Note: the PDK is modified. The flow below ran on ASAP7 with modified .lib files, in which the cells' delays, pin capacitances and power were randomly rescaled. The results are therefore not those of the original ASAP7. The other PDK files (.lef, .gds, wire RC) are unchanged.

--- src/rtl/twowire_pkg.sv ---
// Shared definitions for the Two-Wire Debug Connect sequence (host generator and DTM monitor).
package twowire_pkg;

  localparam logic [5:0] LFSR_TAPS = 6'h30;
  localparam logic [5:0] LFSR_INIT = 6'h29;

  localparam int unsigned CONNECT_LFSR_BITS = 64;
  localparam int unsigned ADDR_BITS         = 4;

  typedef enum logic [1:0] {
    StIdle,
    StPre,
    StSeq,
    StAddr
  } conn_state_e;

  function automatic logic [5:0] lfsr_step(input logic [5:0] s);
    return {s[4:0], ^(s & LFSR_TAPS)};
  endfunction

  // Address frame is addr MSB-first followed by its complement MSB-first.
  function automatic logic addr_frame_bit(input logic [3:0] addr, input logic [2:0] idx);
    logic [7:0] frame;
    frame = {addr, ~addr};
    return frame[3'd7 - idx];
  endfunction

endpackage

--- src/rtl/twowire_lfsr6.sv ---
// 6-bit Connect LFSR with load/advance enables; shared by the host generator and DTM monitor.
module twowire_lfsr6
  import twowire_pkg::*;
(
  input  logic clk_i,
  input  logic drst_ni,
  input  logic load_i,
  input  logic adv_i,
  output logic bit_o,
  output logic next_bit_o
);

  logic [5:0] lfsr_q, lfsr_d;

  always_comb begin
    lfsr_d = lfsr_q;
    if (load_i) begin
      lfsr_d = LFSR_INIT;
    end else if (adv_i) begin
      lfsr_d = lfsr_step(lfsr_q);
    end
  end

  always_ff @(posedge clk_i or negedge drst_ni) begin
    if (!drst_ni) begin
      lfsr_q <= LFSR_INIT;
    end else begin
      lfsr_q <= lfsr_d;
    end
  end

  assign bit_o      = lfsr_q[5];
  // MSB after the next advance, so a bit can be launched in the same cycle the LFSR steps.
  assign next_bit_o = lfsr_q[4];

endmodule

--- src/rtl/twowire_host_connect_gen.sv ---
// Host-side Two-Wire Debug Connect generator: preamble, 64 LFSR bits, address and complement
// serialised on DIO, with DCK derived from clk by integer division.
module twowire_host_connect_gen
  import twowire_pkg::*;
#(
  parameter int unsigned PREAMBLE_LEN = 8,
  parameter int unsigned CLKDIV       = 2
) (
  input  logic       clk,
  input  logic       drst_n,
  input  logic       start,
  input  logic       abort,
  input  logic [3:0] mdropaddr,
  output logic       busy,
  output logic       done,
  output logic       dck_out,
  output logic       dio_out,
  output logic       dio_oe
);

  localparam logic [7:0] DivLast  = 8'(CLKDIV - 1);
  localparam logic [7:0] PreLast  = 8'(PREAMBLE_LEN - 1);
  localparam logic [7:0] SeqLast  = 8'(CONNECT_LFSR_BITS - 1);
  localparam logic [7:0] AddrLast = 8'(2 * ADDR_BITS - 1);

  conn_state_e state_q, state_d;
  logic [7:0]  div_q, div_d;
  logic [7:0]  bit_q, bit_d;
  logic [7:0]  bit_inc;
  logic [3:0]  addr_q, addr_d;
  logic        abort_q, abort_d;
  logic        busy_q, busy_d;
  logic        done_q, done_d;
  logic        dck_q, dck_d;
  logic        dio_q, dio_d;
  logic        to_idle;
  logic        lfsr_load, lfsr_adv;
  logic        lfsr_bit, lfsr_next_bit;

  twowire_lfsr6 u_lfsr (
    .clk_i      (clk),
    .drst_ni    (drst_n),
    .load_i     (lfsr_load),
    .adv_i      (lfsr_adv),
    .bit_o      (lfsr_bit),
    .next_bit_o (lfsr_next_bit)
  );

  always_comb begin
    state_d   = state_q;
    div_d     = div_q;
    bit_d     = bit_q;
    addr_d    = addr_q;
    abort_d   = abort_q;
    busy_d    = busy_q;
    done_d    = 1'b0;
    dck_d     = dck_q;
    dio_d     = dio_q;
    to_idle   = 1'b0;
    lfsr_load = 1'b0;
    lfsr_adv  = 1'b0;
    bit_inc   = bit_q + 8'd1;

    if (state_q == StIdle) begin
      abort_d = 1'b0;
      if (start) begin
        state_d   = StPre;
        addr_d    = mdropaddr;
        busy_d    = 1'b1;
        dck_d     = 1'b0;
        dio_d     = 1'b0;
        div_d     = '0;
        bit_d     = '0;
        lfsr_load = 1'b1;
      end
    end else begin
      abort_d = abort_q | abort;
      if (div_q != DivLast) begin
        div_d = div_q + 8'd1;
      end else begin
        div_d = '0;
        dck_d = ~dck_q;
        // A falling DCK edge is the bit boundary: launch the next bit or leave.
        if (dck_q) begin
          bit_d = bit_inc;
          if (abort_q || abort) begin
            to_idle = 1'b1;
          end else begin
            unique case (state_q)
              StPre: begin
                if (bit_q == PreLast) begin
                  state_d = StSeq;
                  bit_d   = '0;
                  dio_d   = lfsr_bit;
                end else begin
                  dio_d = 1'b0;
                end
              end
              StSeq: begin
                lfsr_adv = 1'b1;
                if (bit_q == SeqLast) begin
                  state_d = StAddr;
                  bit_d   = '0;
                  dio_d   = addr_q[ADDR_BITS-1];
                end else begin
                  dio_d = lfsr_next_bit;
                end
              end
              StAddr: begin
                if (bit_q == AddrLast) begin
                  to_idle = 1'b1;
                  done_d  = 1'b1;
                end else begin
                  dio_d = addr_frame_bit(addr_q, bit_inc[2:0]);
                end
              end
              default: ;
            endcase
          end
        end
      end
    end

    if (to_idle) begin
      state_d = StIdle;
      busy_d  = 1'b0;
      dio_d   = 1'b0;
      bit_d   = '0;
      abort_d = 1'b0;
    end
  end

  always_ff @(posedge clk or negedge drst_n) begin
    if (!drst_n) begin
      state_q <= StIdle;
      div_q   <= '0;
      bit_q   <= '0;
      addr_q  <= '0;
      abort_q <= 1'b0;
      busy_q  <= 1'b0;
      done_q  <= 1'b0;
      dck_q   <= 1'b0;
      dio_q   <= 1'b0;
    end else begin
      state_q <= state_d;
      div_q   <= div_d;
      bit_q   <= bit_d;
      addr_q  <= addr_d;
      abort_q <= abort_d;
      busy_q  <= busy_d;
      done_q  <= done_d;
      dck_q   <= dck_d;
      dio_q   <= dio_d;
    end
  end

  assign busy    = busy_q;
  assign done    = done_q;
  assign dck_out = dck_q;
  assign dio_out = dio_q;
  assign dio_oe  = busy_q;

endmodule

--- config.mk ---
export PLATFORM = asap7
export DESIGN_NAME = twowire_host_connect_gen
export DESIGN_NICKNAME = d
export VERILOG_FILES = /design/src/rtl/twowire_pkg.sv /design/src/rtl/twowire_lfsr6.sv /design/src/rtl/twowire_host_connect_gen.sv
export SDC_FILE = /design/constraint.sdc
export NUM_CORES = 1
export LEC_CHECK = 0
export BC_NLDM_LIB_FILES = /design/modified/asap7sc7p5t_AO_RVT_FF_nldm_211120.lib /design/modified/asap7sc7p5t_INVBUF_RVT_FF_nldm_220122.lib /design/modified/asap7sc7p5t_OA_RVT_FF_nldm_211120.lib /design/modified/asap7sc7p5t_SIMPLE_RVT_FF_nldm_211120.lib /design/modified/asap7sc7p5t_SEQ_RVT_FF_nldm_220123.lib
export BUFFER_PORTS_ARGS = -buffer_cell BUFx3_ASAP7_75t_R
export CAP_MARGIN = 10
export CORE_ASPECT_RATIO = 0.6
export CORE_MARGIN = 1
export CORE_UTILIZATION = 51
export CORNER = BC
export CTS_BUF_LIST = BUFx16f_ASAP7_75t_R
export CTS_CLUSTER_DIAMETER = 40
export DETAILED_ROUTE_END_ITERATION = 6
export PLACE_DENSITY = 0.71
export SKIP_CTS_REPAIR_TIMING = 1
export SLEW_MARGIN = 20
export SYNTH_ARGS = -nofsm -noshare
export SYNTH_HDL_FRONTEND = slang
export SYNTH_SLANG_ARGS = --single-unit
export TNS_END_PERCENT = 10
--- constraint.sdc ---
# times in ps, capacitances in fF
create_clock -name clk -period 290 [get_ports clk]
set_clock_uncertainty 5 [all_clocks]
set_input_delay 14.5 -clock clk [delete_from_list [all_inputs] [get_ports clk]]
set_output_delay 14.5 -clock clk [all_outputs]
set_load 5 [all_outputs]
--- asap7_excerpts/config.mk ---
# Excerpt of asap7/config.mk
# A value set with ?= is a default, which the design's own settings replace.
export DONT_USE_CELLS          = *x1p*_ASAP7* *xp*_ASAP7*
export DONT_USE_CELLS          += SDF* ICG*
export MIN_ROUTING_LAYER       ?= M2
export MIN_CLK_ROUTING_LAYER   ?= M4
export MAX_ROUTING_LAYER       ?= M7
--- asap7_excerpts/tech.lef ---
# Excerpt of asap7/lef/asap7_tech_1x_201209.lef
LAYER M2
  TYPE ROUTING ;
  DIRECTION HORIZONTAL ;
  WIDTH 0.018 ;
  PITCH 0.045 0.036 ;
END M2
LAYER M3
  TYPE ROUTING ;
  DIRECTION VERTICAL ;
  PITCH 0.036 ;
  WIDTH 0.018 ;
END M3
LAYER M4
  TYPE ROUTING ;
  DIRECTION HORIZONTAL ;
  PITCH 0.048 ;
  WIDTH 0.024 ;
END M4
LAYER M5
  TYPE ROUTING ;
  DIRECTION VERTICAL ;
  PITCH 0.048 ;
  WIDTH 0.024 ;
END M5
LAYER M6
  TYPE ROUTING ;
  DIRECTION HORIZONTAL ;
  PITCH 0.064 ;
  WIDTH 0.032 ;
END M6
LAYER M7
  TYPE ROUTING ;
  DIRECTION VERTICAL ;
  PITCH 0.064 ;
  WIDTH 0.032 ;
  TYPE ROUTING ;
  DIRECTION VERTICAL ;
END M7
# Excerpt of asap7/lef/asap7sc7p5t_28_R_1x_220121a.lef
SITE asap7sc7p5t
  CLASS CORE ;
  SIZE 0.054 BY 0.270 ;
END asap7sc7p5t
--- asap7_excerpts/setRC.tcl ---
# Excerpt of asap7/setRC.tcl
# Resistance in kohm and capacitance in fF, per um of wire. Final timing uses extracted values instead.
set_layer_rc -layer M2 -resistance 4.62311E-02 -capacitance 1.84542E-01
set_layer_rc -layer M3 -resistance 3.63251E-02 -capacitance 1.53955E-01
set_layer_rc -layer M4 -resistance 2.03083E-02 -capacitance 1.89434E-01
set_layer_rc -layer M5 -resistance 1.93005E-02 -capacitance 1.71593E-01
set_layer_rc -layer M6 -resistance 1.18619E-02 -capacitance 1.76146E-01
set_layer_rc -layer M7 -resistance 1.25311E-02 -capacitance 1.47030E-01
set_wire_rc -signal -resistance 3.23151E-02 -capacitance 1.73323E-01
set_wire_rc -clock -resistance 5.13971E-02 -capacitance 1.44549E-01
--- asap7_excerpts/modified/cells.lib ---
/* modified .lib (not the original values) */
/* Excerpt of the modified library that the flow read. It holds, for a selection of cell families,
   the type with the most total area after synthesis of the first run. Some cells of the worst setup
   path after layout of the first run are included. Some of that path's arcs have their delay table,
   with only the index points near the path's slews and loads. Of an arc's conditions, only those
   that set its delay on the path are kept. The other tables are samples, cut to their first index
   points. Units and nominal conditions, the same in each file, are given once. Everything else is
   left out. */
/* /design/modified/asap7sc7p5t_AO_RVT_FF_nldm_211120.lib (modified) */
library (asap7sc7p5t_AO_RVT_FF_nldm_211120) {
  delay_model : table_lookup;
  capacitive_load_unit (1,ff);
  leakage_power_unit : "1pW";
  time_unit : "1ps";
  voltage_unit : "1V";
  input_threshold_pct_fall : 50;
  input_threshold_pct_rise : 50;
  nom_voltage : 0.77;
  output_threshold_pct_fall : 50;
  output_threshold_pct_rise : 50;
  slew_lower_threshold_pct_fall : 10;
  slew_lower_threshold_pct_rise : 10;
  slew_upper_threshold_pct_fall : 90;
  slew_upper_threshold_pct_rise : 90;
  lu_table_template (delay_template_7x7_x1) {
    variable_1 : input_net_transition;
    variable_2 : total_output_net_capacitance;
  }
  power_lut_template (power_template_7x7_x1) {
    variable_1 : input_transition_time;
    variable_2 : total_output_net_capacitance;
  }
  cell (AO21x1_ASAP7_75t_R) {
    area : 0.08748;
    leakage_power () {
      value : 44.2882;
    }
    pin (Y) {
      direction : output;
      function : "(A1 * A2) + (B)";
      max_capacitance : 46.08;
      timing () {
        related_pin : "A2";
        timing_sense : positive_unate;
        timing_type : combinational;
        cell_fall (delay_template_7x7_x1) {
          index_1 ("5, 10, 20");
          index_2 ("0.72, 1.44");
          values ( \
            "16.6302, 19.3001", \
            "18.3206, 20.9802", \
            "21.5138, 24.2107" \
          );
        }
      }
      internal_power () {
        related_pin : "B";
        when : "(!A1 * !A2)";
        rise_power (power_template_7x7_x1) {
          index_1 ("5, 10");
          index_2 ("0.72, 1.44");
          values ( \
            "0.0660184, 0.0691242", \
            "0.0628485, 0.0654041" \
          );
        }
      }
    }
    pin (A1) {
      direction : input;
      capacitance : 0.489806;
      rise_capacitance : 0.489806;
      fall_capacitance : 0.483162;
    }
    pin (A2) {
      direction : input;
      capacitance : 0.500997;
      rise_capacitance : 0.500997;
      fall_capacitance : 0.500861;
    }
    pin (B) {
      direction : input;
      capacitance : 0.501226;
      rise_capacitance : 0.495186;
      fall_capacitance : 0.501226;
    }
  }
}
/* /design/modified/asap7sc7p5t_INVBUF_RVT_FF_nldm_220122.lib (modified) */
library (asap7sc7p5t_INVBUF_RVT_FF_nldm_211120) {
  lu_table_template (delay_template_7x7_x1) {
    variable_1 : input_net_transition;
    variable_2 : total_output_net_capacitance;
  }
  cell (BUFx2_ASAP7_75t_R) {
    area : 0.0729;
    leakage_power () {
      value : 68.7131;
    }
    pin (Y) {
      direction : output;
      function : "A";
      max_capacitance : 92.16;
      timing () {
        related_pin : "A";
        timing_sense : positive_unate;
        timing_type : combinational;
        cell_rise (delay_template_7x7_x1) {
          index_1 ("5, 10, 20");
          index_2 ("1.44, 2.88");
          values ( \
            "11.1647, 13.1768", \
            "12.5062, 14.5133", \
            "14.8837, 16.8782" \
          );
        }
      }
    }
    pin (A) {
      direction : input;
      capacitance : 0.496256;
      rise_capacitance : 0.496256;
      fall_capacitance : 0.495967;
    }
  }
  cell (INVx1_ASAP7_75t_R) {
    area : 0.04374;
    leakage_power () {
      value : 14.6773;
    }
    pin (Y) {
      direction : output;
      function : "!A";
      max_capacitance : 46.08;
      timing () {
        related_pin : "A";
        timing_sense : negative_unate;
        timing_type : combinational;
        cell_rise (delay_template_7x7_x1) {
          index_1 ("5, 10");
          index_2 ("0.72, 1.44, 2.88");
          values ( \
            "3.86104, 5.32916, 8.20395", \
            "4.9598, 6.57931, 9.44115" \
          );
        }
      }
    }
    pin (A) {
      direction : input;
      capacitance : 0.546973;
      rise_capacitance : 0.546942;
      fall_capacitance : 0.546973;
    }
  }
}
/* /design/modified/asap7sc7p5t_OA_RVT_FF_nldm_211120.lib (modified) */
library (asap7sc7p5t_OA_RVT_FF_nldm_211120) {
  lu_table_template (delay_template_7x7_x1) {
    variable_1 : input_net_transition;
    variable_2 : total_output_net_capacitance;
  }
  cell (OA211x2_ASAP7_75t_R) {
    area : 0.11664;
    leakage_power () {
      value : 39.5532;
    }
    pin (Y) {
      direction : output;
      function : "(A1 * B * C) + (A2 * B * C)";
      max_capacitance : 92.16;
      timing () {
        related_pin : "C";
        timing_sense : positive_unate;
        timing_type : combinational;
        when : "(A1 * A2 * B)";
        cell_fall (delay_template_7x7_x1) {
          index_1 ("5, 10");
          index_2 ("1.44, 2.88");
          values ( \
            "39.0869, 43.2693", \
            "41.2857, 45.4872" \
          );
        }
      }
    }
    pin (A1) {
      direction : input;
      capacitance : 0.362581;
      rise_capacitance : 0.359548;
      fall_capacitance : 0.362581;
    }
    pin (A2) {
      direction : input;
      capacitance : 0.382181;
      rise_capacitance : 0.381945;
      fall_capacitance : 0.382181;
    }
    pin (B) {
      direction : input;
      capacitance : 0.292801;
      rise_capacitance : 0.292801;
      fall_capacitance : 0.288295;
    }
    pin (C) {
      direction : input;
      capacitance : 0.299665;
      rise_capacitance : 0.299665;
      fall_capacitance : 0.294225;
    }
  }
}
/* /design/modified/asap7sc7p5t_SIMPLE_RVT_FF_nldm_211120.lib (modified) */
library (asap7sc7p5t_SIMPLE_RVT_FF_nldm_250407) {
  lu_table_template (delay_template_7x7) {
    variable_1 : input_net_transition;
    variable_2 : total_output_net_capacitance;
  }
  power_lut_template (power_template_7x7) {
    variable_1 : input_transition_time;
    variable_2 : total_output_net_capacitance;
  }
  cell (AND3x1_ASAP7_75t_R) {
    area : 0.08748;
    cell_leakage_power : 33.5308;
    leakage_power () {
      value : 33.5308;
    }
    pin (Y) {
      direction : output;
      function : "(A * B * C)";
      max_capacitance : 46.08;
      timing () {
        related_pin : "A";
        timing_sense : positive_unate;
        timing_type : combinational;
        cell_rise (delay_template_7x7) {
          index_1 ("5, 10, 20");
          index_2 ("0.72, 1.44");
          values ( \
            "14.7516, 17.1492", \
            "15.9277, 18.3119", \
            "18.2589, 20.6556" \
          );
        }
      }
    }
    pin (A) {
      direction : input;
      capacitance : 0.555324;
      rise_capacitance : 0.554559;
      fall_capacitance : 0.555324;
    }
    pin (B) {
      direction : input;
      capacitance : 0.52058;
      rise_capacitance : 0.52058;
      fall_capacitance : 0.511085;
    }
    pin (C) {
      direction : input;
      capacitance : 0.548604;
      rise_capacitance : 0.548604;
      fall_capacitance : 0.538456;
    }
  }
  cell (NAND2x1_ASAP7_75t_R) {
    area : 0.08748;
    cell_leakage_power : 39.4323;
    leakage_power () {
      value : 39.4323;
    }
    pin (Y) {
      direction : output;
      function : "(!A) + (!B)";
      max_capacitance : 46.08;
      timing () {
        related_pin : "A";
        timing_sense : negative_unate;
        timing_type : combinational;
        cell_rise (delay_template_7x7) {
          index_1 ("5, 10, 20");
          index_2 ("0.72, 1.44, 2.88");
          values ( \
            "6.5917, 8.29362, 11.6019", \
            "7.98488, 9.69697, 13.0278", \
            "10.4502, 12.4873, 15.9494" \
          );
        }
      }
      internal_power () {
        related_pin : "B";
        rise_power (power_template_7x7) {
          index_1 ("5, 10, 20");
          index_2 ("0.72, 1.44, 2.88");
          values ( \
            "0.152805, 0.167066, 0.180113", \
            "0.139367, 0.15174, 0.16613", \
            "0.134617, 0.142018, 0.151948" \
          );
        }
      }
    }
    pin (A) {
      direction : input;
      capacitance : 1.00345;
      rise_capacitance : 1.00345;
      fall_capacitance : 0.972138;
    }
    pin (B) {
      direction : input;
      capacitance : 1.00491;
      rise_capacitance : 1.00341;
      fall_capacitance : 1.00491;
    }
  }
  cell (NOR2x1_ASAP7_75t_R) {
    area : 0.08748;
    cell_leakage_power : 24.7714;
    leakage_power () {
      value : 24.7714;
    }
    pin (Y) {
      direction : output;
      function : "(!A * !B)";
      max_capacitance : 46.08;
      timing () {
        related_pin : "A";
        timing_sense : negative_unate;
        timing_type : combinational;
        cell_rise (delay_template_7x7) {
          index_1 ("5, 10, 20");
          index_2 ("0.72, 1.44, 2.88");
          values ( \
            "7.07036, 9.03887, 12.889", \
            "8.34035, 10.3717, 14.2411", \
            "9.97651, 12.3984, 16.6979" \
          );
        }
      }
    }
    pin (A) {
      direction : input;
      capacitance : 0.947813;
      rise_capacitance : 0.915893;
      fall_capacitance : 0.947813;
    }
    pin (B) {
      direction : input;
      capacitance : 0.960645;
      rise_capacitance : 0.960645;
      fall_capacitance : 0.95894;
    }
  }
  cell (OR2x2_ASAP7_75t_R) {
    area : 0.08748;
    cell_leakage_power : 66.2154;
    leakage_power () {
      value : 66.2154;
    }
    pin (Y) {
      direction : output;
      function : "(A) + (B)";
      max_capacitance : 92.16;
    }
    pin (A) {
      direction : input;
      capacitance : 0.533931;
      rise_capacitance : 0.522205;
      fall_capacitance : 0.533931;
    }
    pin (B) {
      direction : input;
      capacitance : 0.531999;
      rise_capacitance : 0.531999;
      fall_capacitance : 0.531468;
    }
  }
  cell (OR3x1_ASAP7_75t_R) {
    area : 0.08748;
    pin (Y) {
      direction : output;
      function : "(A) + (B) + (C)";
      max_capacitance : 46.08;
      timing () {
        related_pin : "C";
        timing_sense : positive_unate;
        timing_type : combinational;
        cell_fall (delay_template_7x7) {
          index_1 ("5, 10");
          index_2 ("0.72, 1.44");
          values ( \
            "20.3405, 22.9847", \
            "21.2515, 23.8946" \
          );
        }
      }
    }
    pin (A) {
      direction : input;
      capacitance : 0.607936;
      rise_capacitance : 0.607936;
      fall_capacitance : 0.606794;
    }
    pin (B) {
      direction : input;
      capacitance : 0.570264;
      rise_capacitance : 0.559358;
      fall_capacitance : 0.570264;
    }
    pin (C) {
      direction : input;
      capacitance : 0.601029;
      rise_capacitance : 0.588842;
      fall_capacitance : 0.601029;
    }
  }
  cell (TIEHIx1_ASAP7_75t_R) {
    area : 0.04374;
    cell_leakage_power : 0.544853;
    leakage_power () {
      value : 0.544853;
    }
    pin (H) {
      direction : output;
      function : "1";
    }
  }
  cell (XNOR2x2_ASAP7_75t_R) {
    area : 0.16038;
    cell_leakage_power : 94.1626;
    leakage_power () {
      value : 94.1626;
    }
    pin (Y) {
      direction : output;
      function : "(A * B) + (!A * !B)";
      max_capacitance : 92.16;
      timing () {
        related_pin : "A";
        timing_sense : non_unate;
        timing_type : combinational;
        cell_rise (delay_template_7x7) {
          index_1 ("5, 10, 20");
          index_2 ("1.44, 2.88, 5.76");
          values ( \
            "30.0662, 33.3539, 39.2566", \
            "31.7415, 35.0371, 40.9338", \
            "34.6737, 37.9651, 43.877" \
          );
        }
      }
    }
    pin (A) {
      direction : input;
      capacitance : 0.952371;
      rise_capacitance : 0.94673;
      fall_capacitance : 0.952371;
    }
    pin (B) {
      direction : input;
      capacitance : 0.892619;
      rise_capacitance : 0.892619;
      fall_capacitance : 0.808031;
    }
  }
}
/* /design/modified/asap7sc7p5t_SEQ_RVT_FF_nldm_220123.lib (modified) */
library (asap7sc7p5t_SEQ_RVT_FF_nldm_220123) {
  lu_table_template (delay_template_7x7) {
    variable_1 : input_net_transition;
    variable_2 : total_output_net_capacitance;
  }
  power_lut_template (passive_power_template_7x1) {
    variable_1 : input_transition_time;
  }
  cell (DFFASRHQNx1_ASAP7_75t_R) {
    area : 0.37908;
    leakage_power () {
      value : 74.3617;
    }
    pin (QN) {
      direction : output;
      function : "IQN";
      max_capacitance : 46.08;
      timing () {
        related_pin : "CLK";
        timing_sense : non_unate;
        timing_type : rising_edge;
        cell_fall (delay_template_7x7) {
          index_1 ("5, 10");
          index_2 ("2.88, 5.76, 11.52");
          values ( \
            "35.535, 42.8563, 54.6635", \
            "36.7038, 44.0229, 55.8297" \
          );
        }
      }
    }
    pin (CLK) {
      direction : input;
      capacitance : 0.447805;
      rise_capacitance : 0.447805;
      fall_capacitance : 0.447633;
      internal_power () {
        when : "(!D * !RESETN * !SETN * !QN)";
        rise_power (passive_power_template_7x1) {
          index_1 ("5, 10, 20");
          values ( \
            "0.304395, 0.299991, 0.295725" \
          );
        }
      }
    }
    pin (D) {
      direction : input;
      capacitance : 0.554852;
      rise_capacitance : 0.554852;
      fall_capacitance : 0.552255;
    }
    pin (RESETN) {
      direction : input;
      capacitance : 0.714589;
      rise_capacitance : 0.714589;
      fall_capacitance : 0.71227;
    }
    pin (SETN) {
      direction : input;
      capacitance : 1.03637;
      rise_capacitance : 1.03428;
      fall_capacitance : 1.03637;
    }
    ff (IQN,IQNN) {
      clear : "!SETN";
      clocked_on : "CLK";
      next_state : "!D";
      preset : "!RESETN";
    }
  }
}
Results with the modified .lib:
The excerpt's cells in the synthesized netlist of the first run
cells by type
  cell type                      count  area of all instances (um^2)
  DFFASRHQNx1                    33     12.510
  AO21x1                         23     2.012
  NAND2x1                        16     1.400
  INVx1                          29     1.268
  AND3x1                         12     1.050
  OA211x2                        8      0.933
  OR2x2                          10     0.875
  NOR2x1                         9      0.787
  BUFx2                          9      0.656
  XNOR2x2                        3      0.481
  OR3x1                          5      0.437
  TIEHIx1                        1      0.044
  types not in the excerpt (23)  55     6.926
  total                          213    29.379

Worst setup path after layout of the first run, arc by arc
With extracted wires. A load is pins plus wire; the timer also models wire resistance, so a delay can differ from the table's value at that load.

start of the path
  path type = flip-flop to flip-flop
  clock arrival at the launching flip-flop = 25.9 ps

arcs
  cell type    timing arc  transitions   input wire delay (ps)  input slew (ps)  fanout  load (fF)  arc delay (ps)
  DFFASRHQNx1  CLK -> QN   rise -> fall  0.0                    6.6              8       7.11       45.4
  OR3x1        B -> Y      fall -> fall  1.0                    37.6             7       5.44       40.1
  OR5x1        E -> Y      fall -> fall  0.8                    34.0             1       0.56       35.8
  AO21x1       A2 -> Y     fall -> fall  0.0                    10.9             1       0.69       18.5
  OR3x1        C -> Y      fall -> fall  0.1                    8.9              1       0.33       19.6
  OA211x2      C -> Y      fall -> fall  0.0                    7.6              1       0.89       38.6
  OAI22x1      B2 -> Y     fall -> rise  0.1                    13.9             1       0.60       16.3

end of the path
  data arrival time = 242.3 ps
  data required time = 298.7 ps
  slack = 56.4 ps

Results with the modified .lib:
==> metrics.txt, run 1 <==
run status=finished clean; worst path arrival time=242 ps; reg2reg path depth=6; XOR/XNOR share of the synthesized area=2.18%; FF-to-FF setup slack=56 ps; core area=55.1 um2; hold path start=mdropaddr[0]; final WL=495 um; Max-Cap Viols=0; CP Cell Sequence=OR3x1 -> OR5x1 -> AO21x1 -> OR3x1 -> OA211x2 -> OAI22x1; CTS tree=done; detailed placement HPWL=369 um; highest-delay cell along the critical path=DFFASRHQNx1; Remaining Overflow, GRT=0; Cells after Synth=213; r2r endpoint=dio_out$_DFFE_PN0P_; adder-cell share of the synthesized area=0%; Power per Cell Area=9400 nW/um2; synth unique cells=35; vias in the first global route=1708; htree depth=2; Antenna Cells=0; Post-route DRC=0; Clock transition at path regs=7 ps; highest-count cells in the layout ignoring fill and taps=DFFASRHQNx1 (33), TIEHIx1 (33), INVx1 (29), AO21x1 (23), NAND2x1 (16); Final Max Slew Viols=0; f_max=4280 MHz; clk buf depth=2; DR vias=1962; Worst Setup End Kind=flip-flop; Die Span Y=7.88 um; drt first pass iters=4; Avg WL per Cell=1.70 um; final hold slack=0.0186 ps; CP max stage delay=45 ps; Hold WC Path Type=in2reg; chip width=11.8 um; synthesized area=29.4 um2; Rows=21; largest family of logic cells by synthesized area=simple AND/OR/NAND/NOR gates; post-synthesis simple-gate area fraction=27.1%; final-report hold violation count=0; Starting Density=53.3%; total die area=93.0 um2; global-route wire length before repair=813 um; most used cell, CP=OR3x1; Avg Cell Area, Syn=0.138 um2; dpl cells=283; Slew Limit Headroom=77.5%; growth of design area from synthesis to finish=13.5%; crit path kind=reg2reg; Worst R2R Start=bit_q[1]$_DFFE_PN0P_; post-route minimum period=234 ps; Worst Path Required=299 ps; Ports=13; Total GRT Usage=7.11%; hold path depth=2; Skew-Pair Late Insertion Delay=26 ps; end of the worst hold path=addr_q[0]$_DFFE_PN0P_; share of cells above drive strength 1=24.8%; Yosys Warn Count=1; final antenna-violating net count=0; I/O Buffers=12; Layout Cells excl Fill=292; part of the Yosys area used for sequential elements=42.6%; P_leak=10.3 nW; critical path buffer and inverter count=0; total negative setup slack=0 ps; Final Net Count=257; RSZ-0062 raised after global routing=no; final setup fails=0; fill count=296; Tightest Pin Transition=72.1 ps; largest net degree at the start of global routing=34; Post-synth ARST share=100%; period utilisation layout=80.6%; multi-input combinational cell area=13.9 um2; startpoint type of the worst setup path=flip-flop; Root Buffer=BUFx16f; Placer Congestion=0.565; Inserted Clock Buffers=5; crit-path max FO=8; DR iter-0 viols=28; most common flop cell mapped by yosys=DFFASRHQNx1; register area=12.5 um2; post-synthesis compound-gate area fraction=18.0%; vias per inst=6.72; Num Clock Sinks=33; FF+latch count, synth=33; Max IR drop VDD=4.11 mV; CP top delay family=simple AND/OR/NAND/NOR gates
-- worst max-delay path by stage --
stage	slack (ps)	end	startpoint	cells after the start
4_1_cts	57	dio_out$_DFFE_PN0P_	bit_q[1]$_DFFE_PN0P_	6
6_report	56	dio_out$_DFFE_PN0P_	bit_q[1]$_DFFE_PN0P_	6
5_1_grt	51	dio_out$_DFFE_PN0P_	bit_q[1]$_DFFE_PN0P_	6
3_5_place_dp	59	dio_out$_DFFE_PN0P_	bit_q[1]$_DFFE_PN0P_	6
2_1_floorplan	69	bit_q[4]$_DFFE_PN0P_	bit_q[4]$_DFFE_PN0P_	9
3_3_place_gp	61	dio_out$_DFFE_PN0P_	bit_q[1]$_DFFE_PN0P_	6
-- report_power, final --
part	leakage (nW)	switching, W	internal (W)
clock network	1.34	0.0000679	0.000129
logic	7.55	0.00000749	0.00000219
registers	1.45	0.0000000000000000000143	0.000107
total	10.3	0.0000754	0.000238
-- flip-flops by register name, summed over array words and instances (netlist names) --
name           cells
addr_q             4
dio_out            1
busy               1
state_q            2
div_q              8
u_lfsr.lfsr_q      6
bit_q              8
abort_q            1
dck_out            1
done               1
-- metal layers --
layer | vias to the layer above | wire [um] | track usage [%]
M2 | 1106 | 229 | 19.0
M5 | 0 | 10 | 1.90
M3 | 93 | 206 | 11.5
M6 | 0 | 0 | 0
M1 | 751 | - | -
M4 | 12 | 48 | 2.85
M7 | - | 0 | 0
-- cells in the mapped netlist, types with 2 or more instances --
| cell type | instances | area, um2 |
|---|---|---|
| DFFASRHQNx1 | 33 | 12.5 |
| INVx1 | 29 | 1.27 |
| AO21x1 | 23 | 2.01 |
| NAND2x1 | 16 | 1.40 |
| AND3x1 | 12 | 1.05 |
| OR2x2 | 10 | 0.875 |
| BUFx2 | 9 | 0.656 |
| NOR2x1 | 9 | 0.787 |
| AND2x2 | 8 | 0.700 |
| OA211x2 | 8 | 0.933 |
| OAI21x1 | 8 | 0.933 |
| OR3x1 | 5 | 0.437 |
| AND4x2 | 4 | 0.467 |
| BUFx6f | 4 | 0.583 |
| AND5x1 | 3 | 0.350 |
| NOR3x1 | 3 | 0.481 |
| OR5x1 | 3 | 0.350 |
| XNOR2x2 | 3 | 0.481 |
| AO32x1 | 2 | 0.233 |
| AOI21x1 | 2 | 0.233 |
| BUFx3 | 2 | 0.175 |
| BUFx4f | 2 | 0.233 |
| OA21x2 | 2 | 0.204 |
| OAI22x1 | 2 | 0.292 |
-- worst reg2reg max path, delay by kind of cell (launching register included) --
family / cells / stage delay [ps]
AND/OR/NAND/NOR: 3 / 97
AO/OA/AOI/OAI: 3 / 74
flip-flops: 1 / 45
-- logic make-up after synthesis --
logic type	count (synthesis)
compound gates	50
xor+xnor	4
buf+inv	46
flops	33
other cells	1
simple gates	79
-- through the flow --
step	cell area, um2	power, W	setup slack (ps)	utilization [%]
5_1_grt	33.4	0.000321	50.5	60.5
3_3_place_gp	31.5	0.000117	60.8	57.1
3_5_place_dp	31.5	0.000117	58.8	57.1
2_1_floorplan	30.8	0.000112	68.7	-
4_1_cts	33.3	0.000315	56.8	60.4
6_report	33.4	0.000313	56.4	60.5
-- cell type report --
type / instances / share of cell area [%]
Tie cell: 33 / 4.33
Clock inverter: 3 / 0.568
Tap cell: 42 / 3.67
Inverter: 29 / 3.80
Timing Repair Buffer: 14 / 3.63
Multi-Input combinational cell: 133 / 41.7
Clock buffer: 5 / 4.81
Sequential cell: 33 / 37.5
(Power assumes the default switching activity.)
==> inputs of run 2 (changes only) <==
Settings changed: PLACE_DENSITY 0.71 to 0.73.
Clock period 290 ps to 190 ps, I/O delays scaled along.
Results with the modified .lib:
==> run 2 against run 1 <==
The flow now finishes with violations (hold timing, setup timing). Combinational power is 69% higher. Register-to-register slack got worse by 70 ps. Flip-flop and latch count is the same. Core utilization rose by 7.3 points. Via count grew 14%. Clock-buffer cell count did not move. Power increased by 54%. Worst hold slack lost 1.9 ps. Global-route usage up 0.61 points. Maximum frequency increased by 15%. Critical path type unchanged. Largest cell class unchanged.
==> metrics.txt, run 2 (synthesized netlist as in run 1, its figures left out) <==
Logic pwr share=3.4% (+0.3 points); Avg WL per Cell=1.59 um (-6.1%); P_leak=14.9 nW (+44%); post-route minimum period=203 ps (-30.3 ps); Rows=21 (unchanged); Placer Congestion=0.573 (+1.5%); startpoint type of the worst setup path=flip-flop; final setup fails=5 (+5); largest net degree at the start of global routing=34 (unchanged); dpl cells=323 (+14%); highest-count cells in the layout ignoring fill and taps=BUFx3 (54), DFFASRHQNx1 (33), TIEHIx1 (33), INVx1 (30), AO21x1 (23); Ports=13 (unchanged); final WL=538 um (+8.7%); final-report hold violation count=11 (+11); Worst Setup End Kind=flip-flop; htree depth=2 (unchanged); Tightest Pin Transition=62.7 ps (-9.44 ps); Cell Area, Placed=35.1 um2 (+11%); Clock transition at path regs=7 ps (about the same); Total GRT Usage=7.72% (+0.61 points); vias in the first global route=1920 (+12%); RSZ-0062 raised after global routing=yes; Skew-Pair Late Insertion Delay=27 ps (about the same); failing checks=hold timing, setup timing; Max-Cap Viols=0 (unchanged); CP max stage delay=38 ps (-8 ps); total die area=93.0 um2 (unchanged); Max IR drop VDD=6.22 mV (+51%); CP Cell Sequence=BUFx3 -> INVx1 -> OA211x2 -> AO21x1 -> XNOR2x2 -> OA211x2 -> OAI22x1; global-route wire length before repair=885 um (+8.9%); crit-path max FO=3 (-5); Final Net Count=303 (+18%); Power per Cell Area=12900 nW/um2 (+37%); CP top delay family=compound AO/OA/AOI/OAI gates; vias per inst=6.60 (-1.8%); drt first pass iters=4 (unchanged); Sw Share=24.3% (+0.27 points); worst path arrival time=212 ps (-30 ps); run status=finished, violations left; CTS tree=done; Flop pwr share=33.7% (-0.3 points); Regs by FF count=bit_q: 8 flops, div_q: 8 flops, u_lfsr.lfsr_q: 6 flops; commonest non-fill, non-tap cell in the layout=BUFx3; I/O Buffers=12 (unchanged); Antenna Cells=0 (unchanged); chip width=11.8 um (unchanged); detailed placement HPWL=416 um (+13%); final antenna-violating net count=0 (unchanged); Die Span Y=7.88 um (unchanged); fill count=286 (-3.4%); crit path kind=reg2reg; highest-delay cell along the critical path=OA211x2; clk buf depth=2 (unchanged); Hold WC Path Type=in2async; Slew Limit Headroom=80.4% (+3.0 points); Worst Setup Slack, final=-13.3 ps (-69.7 ps); Inserted Clock Buffers=5 (unchanged); Remaining Overflow, GRT=0 (unchanged); Final Max Slew Viols=0 (unchanged); Num Clock Sinks=33 (unchanged); Net Sw Power=0.000117 W (+55%); final hold slack=-1.90 ps (-1.92 ps); Post-route DRC=0 (unchanged); f_max=4920 MHz (+15%); pre-CTS WS=-16.9 ps (-75.7 ps); DR iter-0 viols=49 (+75%); cell area after layout=37.4 um2 (+12%); Worst Path Required=199 ps (-100 ps); most used cell, CP=OA211x2; Root Buffer=BUFx16f; period utilisation layout=107% (+26 points); growth of design area from synthesis to finish=27.2%; DR vias=2230 (+14%); Clk pwr share=62.9% (about the same); share of cells above drive strength 1=36.1% (+11 points); critical path buffer and inverter count=2 (+2); Starting Density=53.3% (unchanged); Layout Cells excl Fill=338 (+16%); Internal=0.000365 W (+53%); core area=55.1 um2 (unchanged)
[run 2: cell count changes in the layout (fill, tap and decap cells not counted)]
cell / previous run / this run
BUFx3: 13 / 54
BUFx2: 1 / 5
INVx2: 2 / 0
BUFx6f: 0 / 1
INVx1: 29 / 30
INVx3: 1 / 2
[run 2: path summary, 6_finish.rpt]
path                                      start              endpoint  slack (ps)  cells past startpoint
max                        bit_q[0]$_DFFE_PN0P_   dio_out$_DFFE_PN0P_         -13                      7
min reg2reg                    busy$_DFFE_PN0P_      busy$_DFFE_PN0P_          27                      1
min in group clk                          abort     abort_q$_DFF_PN0_           4                      4
min                                      drst_n  div_q[5]$_DFFE_PN0P_          -2                      2
max in group asynchronous                drst_n  div_q[4]$_DFFE_PN0P_         151                      3
max reg2reg                bit_q[0]$_DFFE_PN0P_   dio_out$_DFFE_PN0P_         -13                      7
[run 2: power by group through the flow]
| stage | Sequential, W | Combinational (W) | Clock [W] |
|---|---|---|---|
| after floorplan | 0.000165 | 0.00000563 | 0 |
| after global placement | 0.000165 | 0.0000144 | 0 |
| after detailed placement | 0.000165 | 0.0000144 | 0 |
| after CTS | 0.000163 | 0.0000144 | 0.000305 |
| after global routing | 0.000162 | 0.0000177 | 0.000313 |
| final | 0.000163 | 0.0000164 | 0.000303 |
[run 2: through the flow]
stage	power [W]	hold slack [ps]	utilization, %	setup TNS, ps
detailed placement	0.000179	15.9	63.6	-45.3
global route	0.000494	-0.170	67.8	-54.9
global placement	0.000179	15.8	63.6	-38.8
CTS	0.000483	-11.3	66.9	-52.6
floorplan	0.000170	-15.1	-	-108
finish	0.000482	-1.90	67.8	-37.9
[run 2: final cells by class]
type	instances	area, um2	area share, %
multi-input cells	133	13.9	37.2
flip-flops and latches	33	12.5	33.5
repair buffers	60	5.23	14.0
clock buffers	5	1.60	4.29
tie cells	33	1.44	3.86
inverters	29	1.27	3.39
well taps	42	1.22	3.28
clock inverters	3	0.190	0.507
[run 2: per-layer routing]
| metal | vias to the layer above | wire, um | global-route usage (%) | share of wire [%] |
|---|---|---|---|---|
| M7 | - | 0 | 0 | 0 |
| M6 | 0 | 1 | 0 | 0.19 |
| M5 | 2 | 11 | 2.33 | 2.0 |
| M4 | 14 | 53 | 2.32 | 9.9 |
| M3 | 136 | 223 | 12.8 | 41 |
| M2 | 1235 | 248 | 20.7 | 46 |
| M1 | 843 | - | - | - |
==> inputs of run 3 (changes only) <==
Settings changed: CORE_UTILIZATION 51 to 40, PLACE_DENSITY 0.73 to default.
Results with the modified .lib:
==> run 3 against run 2 <==
Via count down 4.8%. Global-route usage fell by 1.4 points. Clock power is essentially flat. Worst hold slack better by 5.8 ps. Critical endpoint is now bit_q[6]$_DFFE_PN0P_. The flow finishes with violations (setup timing). Die area up 21%. Flip-flop and latch count unchanged. Largest power group unchanged.
==> metrics.txt, run 3 (synthesized netlist as in run 1, its figures left out) <==
run status=finished, violations left; failing checks=setup timing; core area=71.4 um2 (+30%); Hold WC Path Type=in2reg; I/O Buffers=12 (unchanged); vias in the first global route=1827 (-4.8%); Power per Cell Area=12800 nW/um2 (-0.68%); global-route wire length before repair=896 um (+1.2%); RSZ-0062 raised after global routing=yes; share of cells above drive strength 1=37.5% (+1.4 points); M2 usage=17.7% (-3.0 points); period utilisation layout=108% (+1.1 points); Slew Limit Headroom=83.0% (+2.6 points); worst path arrival time=215 ps (+3 ps); Clock transition at path regs=7 ps (about the same); hold path depth=3; cell area after layout=37.7 um2 (+0.98%); reg2reg path depth=6 (-1); Starting Density=41.2% (-12 points); post-route minimum period=205 ps (+2.11 ps); Post-route DRC=0 (unchanged); Rows=24 (+14%); chip width=13.1 um (+11%); drt first pass iters=2 (-2); CTS tree=done; P_leak=15.0 nW (+0.66%); Inserted Clock Buffers=5 (unchanged); Tightest Pin Transition=54.2 ps (-8.45 ps); Skew-Pair Late Insertion Delay=27 ps (about the same); end of the worst hold path=div_q[2]$_DFFE_PN0P_; DR iter-0 viols=29 (-41%); Worst setup startpoint=div_q[7]$_DFFE_PN0P_; final antenna-violating net count=0 (unchanged); hold path start=start; Root Buffer=BUFx16f; total die area=113 um2 (+21%); fill count=369 (+29%); final setup fails=8 (+3); Remaining Overflow, GRT=0 (unchanged); Final Net Count=303 (unchanged); CP max stage delay=39 ps (+2 ps); DR vias=2123 (-4.8%); htree depth=2 (unchanged); commonest non-fill, non-tap cell in the layout=BUFx3; clk buf depth=2 (unchanged); final WL=553 um (+2.8%); CP top delay family=simple AND/OR/NAND/NOR gates; Max IR drop VDD=8.79 mV (+41%); highest-delay cell along the critical path=OR5x1; Num Clock Sinks=33 (unchanged); GR Layer Usage M3=9.72% (-3.1 points); Final Max Slew Viols=0 (unchanged); Avg WL per Cell=1.61 um (+1.0%); Worst R2R Start=div_q[7]$_DFFE_PN0P_; Antenna Cells=0 (unchanged); highest-count cells in the layout ignoring fill and taps=BUFx3 (53), DFFASRHQNx1 (33), TIEHIx1 (33), INVx1 (28), AO21x1 (22); Worst Path Required=200 ps (about the same); f_max=4870 MHz (-1.0%); Placer Congestion=0.546 (-4.6%); Worst Setup Slack, final=-15.4 ps (-2.11 ps); largest net degree at the start of global routing=34 (unchanged); Cell Area, Placed=35.1 um2 (+0.25%); detailed placement HPWL=426 um (+2.4%); M4 Use GR=2.77% (+0.45 points); CP Cell Sequence=AND4x1 -> AND4x2 -> AOI21x1 -> OR5x1 -> XOR2x2 -> AND2x2; FF-to-FF setup slack=-15 ps (-2 ps); crit-path max FO=4 (+1); r2r endpoint=bit_q[6]$_DFFE_PN0P_; final-report hold violation count=0 (-11); Ports=13 (unchanged); Total GRT Usage=6.29% (-1.4 points); startpoint type of the worst setup path=flip-flop; Worst Setup End Kind=flip-flop; vias per inst=6.17 (-6.5%); critical path buffer and inverter count=0 (-2); crit path kind=reg2reg; growth of design area from synthesis to finish=28.5%; Die Span Y=8.64 um (+9.6%); Top Usage Layer GRT=M2; Max-Cap Viols=0 (unchanged); Regs by FF count=bit_q: 8 flops, div_q: 8 flops, u_lfsr.lfsr_q: 6 flops; Final Core Density=52.9% (-15 points)
==> run 3: cell type report <==
class,count,area [um2],share of cell area [%]
multi-input combinational,133,14.1,37.4
sequential,33,12.5,33.1
clock buffer,5,1.60,4.25
timing repair buffer,60,5.22,13.8
tie,33,1.44,3.82
inverter,29,1.28,3.40
clock inverter,3,0.190,0.502
tap,48,1.40,3.71
==> run 3: per-layer routing <==
layer	routed length (um)	vias up
M7	0	-
M6	0	0
M5	5	0
M4	49	9
M3	228	104
M2	270	1167
M1	-	843
==> run 3: power by group <==
part           internal [W]  total [W]             switching [W]
Clock              0.000197   0.000304                  0.000106
Sequential         0.000162   0.000162  0.0000000000000000000280
Combinational    0.00000472  0.0000170                 0.0000122
==> run 3: worst max path at each step <==
stage / end / cells past startpoint / slack, ps
final: bit_q[6]$_DFFE_PN0P_ / 6 / -15
after global placement: dio_out$_DFFE_PN0P_ / 6 / -16
after global routing: bit_q[6]$_DFFE_PN0P_ / 6 / -19
after CTS: dio_out$_DFFE_PN0P_ / 6 / -20
after floorplan: bit_q[4]$_DFFE_PN0P_ / 8 / -31
after detailed placement: dio_out$_DFFE_PN0P_ / 6 / -19
==> run 3: per-stage QoR <==
stage	setup TNS, ps	instances	hold slack (ps)	setup slack (ps)	power [W]
2_1_floorplan	-108	245	-15.1	-31.3	0.000170
3_3_place_gp	-55.3	328	16.2	-16.1	0.000179
3_5_place_dp	-63.4	328	15.9	-18.6	0.000179
4_1_cts	-74.9	336	-11.3	-20.2	0.000483
5_1_grt	-89.8	344	3.92	-18.8	0.000496
6_report	-55.1	344	3.88	-15.4	0.000483
==> run 3: tightest hold or removal path: cells and delay by family <==
| kind | cells | cell delay, ps |
|---|---|---|
| compound gates | 1 | 18 |
| simple gates | 1 | 6 |
| buf+inv | 1 | 10 |
